--- src/rtl/req_priority_encoder_if.sv ---
// Request/grant bundle for req_priority_encoder: event inputs, mask, and the
// valid/ready code port with its pending/overflow status.
interface req_priority_encoder_if #(
  parameter int N = 8
) ();
  localparam int W = $clog2(N);

  logic [N-1:0] req;
  logic [N-1:0] mask;
  logic         code_valid;
  logic [W-1:0] code;
  logic         code_ready;
  logic [N-1:0] pending;
  logic         overflow;

  modport master (
    output req, mask, code_ready,
    input  code_valid, code, pending, overflow
  );

  modport slave (
    input  req, mask, code_ready,
    output code_valid, code, pending, overflow
  );
endinterface

--- src/rtl/req_priority_encoder.sv ---
// Sticky-pending N-to-log2(N) priority encoder with a valid/ready code port.
// Define REQ_PRIORITY_ENC_RR_EN for rotating (last-grant) priority; default is fixed, highest index wins.
//
// state      | meaning
// ST_IDLE    | no code presented, waiting for an eligible pending line
// ST_PRESENT | code holds a granted index, waiting for code_ready
module req_priority_encoder #(
  parameter  int N = 8,
  localparam int W = $clog2(N)
) (
  input logic                   clk,
  input logic                   rst_n,
  req_priority_encoder_if.slave bus
);

  typedef enum logic {ST_IDLE, ST_PRESENT} state_t;

  state_t       state_q, state_d;
  logic [N-1:0] pending_q, pending_d;
  logic [W-1:0] code_q, code_d;
  logic         overflow_q, overflow_d;
  logic [N-1:0] elig;
  logic [N-1:0] clr;
  logic [W-1:0] sel;
  logic         any_elig;
  logic         load;

  assign elig     = pending_q & ~bus.mask;
  assign any_elig = |elig;

`ifdef REQ_PRIORITY_ENC_RR_EN
  logic [W-1:0] last_q, last_d;

  // Walk from farthest to nearest so the line right after last_q wins.
  always_comb begin
    sel = '0;
    for (int k = N; k >= 1; k--) begin
      if (elig[last_q + W'(k)]) sel = last_q + W'(k);
    end
  end

  always_comb begin
    last_d = last_q;
    if (load) last_d = sel;
  end

  always_ff @(posedge clk or negedge rst_n) begin
    if (!rst_n) last_q <= W'(N - 1);
    else        last_q <= last_d;
  end
`else
  always_comb begin
    sel = '0;
    for (int i = 0; i < N; i++) begin
      if (elig[i]) sel = W'(i);
    end
  end
`endif

  always_comb begin
    state_d = state_q;
    load    = 1'b0;
    case (state_q)
      ST_IDLE: begin
        if (any_elig) begin
          load    = 1'b1;
          state_d = ST_PRESENT;
        end
      end
      ST_PRESENT: begin
        if (bus.code_ready) begin
          if (any_elig) load = 1'b1;
          else          state_d = ST_IDLE;
        end
      end
      default: state_d = ST_IDLE;
    endcase
  end

  always_comb begin
    code_d = code_q;
    clr    = '0;
    if (load) begin
      code_d   = sel;
      clr[sel] = 1'b1;
    end
    // A new event on the line being cleared re-pends rather than coalescing.
    pending_d  = (pending_q & ~clr) | bus.req;
    overflow_d = |(bus.req & pending_q & ~clr);
  end

  always_ff @(posedge clk or negedge rst_n) begin
    if (!rst_n) begin
      state_q    <= ST_IDLE;
      pending_q  <= '0;
      code_q     <= '0;
      overflow_q <= 1'b0;
    end else begin
      state_q    <= state_d;
      pending_q  <= pending_d;
      code_q     <= code_d;
      overflow_q <= overflow_d;
    end
  end

  assign bus.code_valid = (state_q == ST_PRESENT);
  assign bus.code       = code_q;
  assign bus.pending    = pending_q;
  assign bus.overflow   = overflow_q;

endmodule

--- src/flat_wrapper.sv ---
// flat-port wrapper written by rule: the top's interface ports become plain ports
module req_priority_encoder_flat 
#(
  parameter  int N = 8,
  localparam int W = $clog2(N)
)
  (clk, rst_n, bus_req, bus_mask, bus_code_ready, bus_code_valid, bus_code, bus_pending, bus_overflow);
  req_priority_encoder_if #(.N(N)) bus_i ();
  input logic clk;
  input logic rst_n;
  input wire logic [$bits(bus_i.req)-1:0] bus_req;
  input wire logic [$bits(bus_i.mask)-1:0] bus_mask;
  input wire logic [$bits(bus_i.code_ready)-1:0] bus_code_ready;
  output wire logic [$bits(bus_i.code_valid)-1:0] bus_code_valid;
  output wire logic [$bits(bus_i.code)-1:0] bus_code;
  output wire logic [$bits(bus_i.pending)-1:0] bus_pending;
  output wire logic [$bits(bus_i.overflow)-1:0] bus_overflow;
  assign bus_i.req = bus_req;
  assign bus_i.mask = bus_mask;
  assign bus_i.code_ready = bus_code_ready;
  assign bus_code_valid = bus_i.code_valid;
  assign bus_code = bus_i.code;
  assign bus_pending = bus_i.pending;
  assign bus_overflow = bus_i.overflow;
  req_priority_encoder #(.N(N)) u_core (.clk(clk), .rst_n(rst_n), .bus(bus_i));
endmodule
--- config.mk ---
export PLATFORM = ihp-sg13g2
export DESIGN_NAME = req_priority_encoder_flat
export DESIGN_NICKNAME = d
export VERILOG_FILES = /design/src/rtl/req_priority_encoder_if.sv /design/src/rtl/req_priority_encoder.sv /design/src/flat_wrapper.sv
export SDC_FILE = /design/constraint.sdc
export NUM_CORES = 1
export LEC_CHECK = 0
export ABC_CLOCK_PERIOD_IN_PS = 2400
export BUFFER_PORTS_ARGS = -buffer_cell sg13g2_buf_2
export CAP_MARGIN = 20
export CORE_AREA = 24 24 87 90
export DETAILED_ROUTE_END_ITERATION = 10
export DIE_AREA = 0 0 111 114
export GPL_TIMING_DRIVEN = 0
export PLACE_DENSITY_LB_ADDON = 0.1
export SYNTH_ARGS = -nofsm -noshare
export SYNTH_HDL_FRONTEND = slang
export SYNTH_SLANG_ARGS = --single-unit
--- constraint.sdc ---
create_clock -name clk -period 2.4 [get_ports clk]
set_input_delay 0.12 -clock clk [delete_from_list [all_inputs] [get_ports clk]]
set_output_delay 0.12 -clock clk [all_outputs]
set_load 0.02 [all_outputs]
## After elaboration in Yosys (flattened, before gate mapping)

Index checks and enable logic that the tools add are counted.
Widths: inputs -> output; s select.

- Register bits after elaboration: 13
- Word-level logic and storage cells: 32

- Order comparisons: 2
- Mux-type cells: 15
- Bitwise logic cells: 8
- Reduce and logical (&&, ||, !) cells: 3

Operators by type and width:

| cell | number |
|---|---|
| $and 8x8->8 | 4 |
| $mux 3 | 6 |
| $not 8->8 | 2 |
| $reduce_or 8->1 | 2 |
| $mux 8 | 1 |
| $or 8x8->8 | 1 |
| $mux 1 | 5 |
| $lt 3x4->1 const B | 1 |
| $pmux 1 s2 | 2 |
| $demux 1 s3 | 1 |
| $ge 3x1->1 const B | 1 |
| $logic_and 1x1->1 | 1 |
| $not 1->1 | 1 |

## Depth between registers and ports, before layout

- Depth in word-level cells: 17
- Gate-level depth with buffers: 6
- Depth with buffers taken out: 6

## Least setup slack after synthesis

OpenSTA, ideal clock, no wires.

- Kind: register to register
- Start point: register u_core.pending_q[5], in the netlist u_core.bus.pending[5]
- End point: register u_core.overflow_q, in the netlist u_core.bus.overflow
- Data arrival time: 0.936 ns
- Data required time: 2.273 ns
- Setup slack: 1.337 ns
- Stages on the path, launching flop included: 7
- Period minus slack after synthesis: 1.063 ns
- Cells stage by stage: dfrbpq_1 -> inv_1 -> o21ai_1 -> and3_1 -> nand4_1 -> nand3_1 -> nand3_1

- Longest elaborated chain between the ends: 12
- Elaborated cells between the ends (all ways): 18
- Those cells by class: 2 x order compare; 9 x mux; 4 x bitwise; 3 x reduce/logical

RTL lines:

| what | RTL line | RTL |
|---|---|---|
| from (decl) | req_priority_encoder.sv:19 | `logic [N-1:0] pending_q, pending_d;` |
| from (signal assigned) | req_priority_encoder.sv:100 | `pending_q <= pending_d;` |
| $and 8x8->8 | req_priority_encoder.sv:28 | `assign elig = pending_q & ~bus.mask;` |
| $mux 3 (3 in series) | req_priority_encoder.sv:55 | `if (elig[i]) sel = W'(i);` |
| $lt 3x4->1 (implied by the code) or $ge 3x1->1 (tied branches) | req_priority_encoder.sv:85 | `clr[sel] = 1'b1;` |
| $logic_and 1x1->1 (implied by the code) | req_priority_encoder.sv:85 |  |
| $mux 1 (implied by the code) | req_priority_encoder.sv:85 |  |
| $demux 1 s3 | req_priority_encoder.sv:85 |  |
| $mux 8 | req_priority_encoder.sv:83 | `if (load) begin` |
| $not 8->8 | req_priority_encoder.sv:89 | `overflow_d = \|(bus.req & pending_q & ~clr);` |
| $and 8x8->8 (*) | req_priority_encoder.sv:89 |  |
| $reduce_or 8->1 (*) | req_priority_encoder.sv:89 |  |
| named net u_core.overflow_d | req_priority_encoder.sv:21 | `logic overflow_q, overflow_d;` |
| to (signal assigned) | req_priority_encoder.sv:102 | `overflow_q <= overflow_d;` |
| to (decl) | req_priority_encoder.sv:21 |  |

The timed path passes the listed nets; every way through them passes the cells marked *.
A chain may end at the register's enable or synchronous reset.

## Worst setup path after layout

- Start point: register u_core.pending_q[4], in the netlist u_core.bus.pending[4]
- End point: register u_core.overflow_q, in the netlist u_core.bus.overflow

- Longest elaborated chain between the ends: 13
- Elaborated cells between the ends (all ways): 19
- Those cells by class: 2 x order compare; 10 x mux; 4 x bitwise; 3 x reduce/logical

RTL lines:

| what | RTL line |
|---|---|
| $and 8x8->8 | req_priority_encoder.sv:28 |
| $mux 3 (4 in series) | req_priority_encoder.sv:55 |
| $lt 3x4->1 (implied by the code) or $ge 3x1->1 (tied branches) | req_priority_encoder.sv:85 |
| $logic_and 1x1->1 (implied by the code) | req_priority_encoder.sv:85 |
| $mux 1 (implied by the code) | req_priority_encoder.sv:85 |
| $demux 1 s3 | req_priority_encoder.sv:85 |
| $mux 8 | req_priority_encoder.sv:83 |
| $not 8->8 | req_priority_encoder.sv:89 |
| $and 8x8->8 (*) | req_priority_encoder.sv:89 |
| $reduce_or 8->1 (*) | req_priority_encoder.sv:89 |
| named net u_core.overflow_d | req_priority_encoder.sv:21 |

Marked as above.

==> results.cfg <==
[floorplanning]
die_area_um2 = 12650
die_w_um = 111
ios = 32
tapCellCount = 0
die_h_um = 114
rows = 16
core_region_area_um2 = 3803
start_util_pct = 35.16

[routing]
vias_per_cell = 5.573
wl_per_cell_um = 25.26
routed_wl_um = 3132
drt_first_pass_iters = 3
vias = 691
drc = 0
drt_iter0_markers = 55
ant_nets = 0

[synth]
syn_area_um2 = 1337
synth_nets = 106
synth_top_area_share_pct = 47.63
ys_ff_latch = 13
netlist-cell-type-count = 21
ys.flop_type = dfrbpq_1
avgSynthCellArea_um2 = 15.37
yosys_warnings = 1
netlist_top_cells_area = dfrbpq_1 (48%), o21ai_1 (8.8%), a21o_1 (5.7%), nand2b_1 (5.4%), nand2_1 (4.9%)
netlist_instances = 87
synth_top_area_cell = dfrbpq_1
synth_seq_area_share_pct = 47.63

[cells_and_area]
insertedDiodeCount = 0
n_fill_cell = 250
multi_input_area_um2 = 662.3
final_area_um2 = 1666
final_util_pct = 43.80
drive_gt1_share_pct = 29.84
seq_area_um2 = 636.9
syn2layout_area_growth_pct = 24.56
nNetsFinal = 144

[sta]
tightest_slew_ps = 278.0
finalCritPeriodShare_pct = 48.87
report.final.slew_viol_count = 0
fmax_mhz = 852.5
setup_viol = 0
drv_fanout = 0
maxSlewHeadroom_pct = 88.91
holdWs_ps = 101.6
fin_skew_ps = 3.680
tns_ps = 0
period_needed_ps = 1173
rsz0062_at_grt = no
finalHoldViolCount = 0

[global_route]
track_usage_pct = 3.533
grt_pass1_wl_um = 4780
antenna_found_initial = 0
grt_overflow_total = 0
grt_max_degree = 9
first_global_vias = 730

[critical_path]
reg2reg_depth = 6
cp-end-kind = flop
critPathLaunchType = flop
cp.required_ps = 2460
worstSetupPathType = reg2reg
r2r-end = u_core.bus.overflow
reg2reg_slack_ps = 1230
worstPathArrival_ps = 1230
path_max_fanout = 5
timing.rr.start = u_core.bus.pending[4]

[outcome]
outcome = finished clean

[power]
p_leak_nw = 138.5
seqPwrFrac_pct = 66.7
switchingPower_w = 0.00008951
p_comb_share_pct = 16.3
p_per_area_nw_per_um2 = 256.2
p_total_w = 0.0004267
power.internal_w = 0.0003371
max-vdd-ir-drop_uv = 1202
switching_share_pct = 20.98
clkPwrFrac_pct = 17.0

[clocking]
htreeDepth = 1
postCtsSetupBuffers = 0
cts_inserted_buffers = 3
clock_path_buffers = 2
cts_tree = done
hold_buffers = 0
root_buffer = buf_2
clkTransAtPathRegs_ps = 70
insertion_delay_ps = 170
clock-sinks = 13
ctsResizeCount = 0

[place]
hpwl_um = 2662
placed_area_um2 = 1633
place_congestion = 0.5058
io_buffer_count = 31

[worst_hold_path]
hold_end = u_core.bus.pending[1]
holdPathStages = 2
worst_hold_startpoint = bus_req[1]
hp-class = in2reg

[job]
maxCapViolations = 0
==> logic make-up after synthesis <==
| group | share of synthesized area (%) |
|---|---|
| AO/OA/AOI/OAI | 20.21 |
| buffers and inverters | 2.849 |
| flip-flops | 47.63 |
| multiplexers | 1.357 |
| AND/OR/NAND/NOR | 27.95 |
==> through the flow <==
step | setup WS [ps] | std cells
global placement | 1235 | 118
global route | 1052 | 124
finish | 1227 | 124
floorplan | 1337 | 87
detailed placement | 1242 | 120
CTS | 1221 | 124
==> critical path, cell delays in order, from the launching register on <==
cell and delay [ps]:
dfrbpq_1 220, nand2b_1 60, o21ai_1 150, nor2_2 110, nand4_1 220, a221oi_1 190, nand3_1 110
==> cells in the final DEF (no fill, tap or decap), types with 4 or more instances in the layout <==
cell      netlist  final
buf_2           0     34
o21ai_1        13     13
dfrbpq_1       13     13
nand2_1         9      9
nand2b_1        8      8
inv_1           7      8
a21o_1          6      6
nor2b_1         5      5
nand3_1         5      5
and2_1          4      4
a21oi_1         4      4
==> metal layers <==
layer	GRT usage [%]	up-vias	wire length, um
Metal5	0	-	0
Metal4	0	0	30
Metal3	5.712	6	1416
Metal2	8.831	301	1686
Metal1	-	384	-
==> worst max-delay path by stage <==
stage	from	endpoint	slack, ps	cells past startpoint
4_1_cts	u_core.bus.pending[4]	u_core.bus.overflow	1220	6
5_1_grt	u_core.bus.pending[2]	u_core.bus.overflow	1050	6
2_1_floorplan	u_core.bus.pending[5]	u_core.bus.overflow	1340	6
3_3_place_gp	bus_mask[4]	u_core.bus.overflow	1230	7
3_5_place_dp	u_core.bus.pending[2]	u_core.bus.overflow	1240	6
6_report	u_core.bus.pending[4]	u_core.bus.overflow	1230	6
==> state kept, by name, summed over array words and instances (netlist names) <==
name,count
u_core.bus.code,3
u_core.bus.pending,8
u_core.bus.code_valid,1
u_core.bus.overflow,1
==> area by class of cell <==
cell class / count / area share [%]
timing repair buffer: 33 / 17.76
sequential: 13 / 38.24
multi-input combinational: 67 / 39.76
clock buffer: 3 / 1.634
clock inverter: 1 / 0.3268
inverter: 7 / 2.288
==> power by group through the flow <==
stage / Clock (W) / Sequential, W / Combinational [W]
2_1_floorplan: 0 / 0.000296 / 0.0000329
3_3_place_gp: 0 / 0.000290 / 0.0000687
3_5_place_dp: 0 / 0.000290 / 0.0000701
4_1_cts: 0.0000774 / 0.000285 / 0.0000705
5_1_grt: 0.0000851 / 0.000285 / 0.0000784
6_report: 0.0000725 / 0.000285 / 0.0000694
==> Yosys cell counts, types with 2 or more instances <==
| cell | count |
|---|---|
| nor2b_1 | 5 |
| a21o_1 | 6 |
| nand4_1 | 2 |
| inv_1 | 7 |
| nand3_1 | 5 |
| nand2b_1 | 8 |
| o21ai_1 | 13 |
| and3_1 | 2 |
| a21oi_1 | 4 |
| dfrbpq_1 | 13 |
| and2_1 | 4 |
| nand2_1 | 9 |
Power figures use the tool's default switching activity.
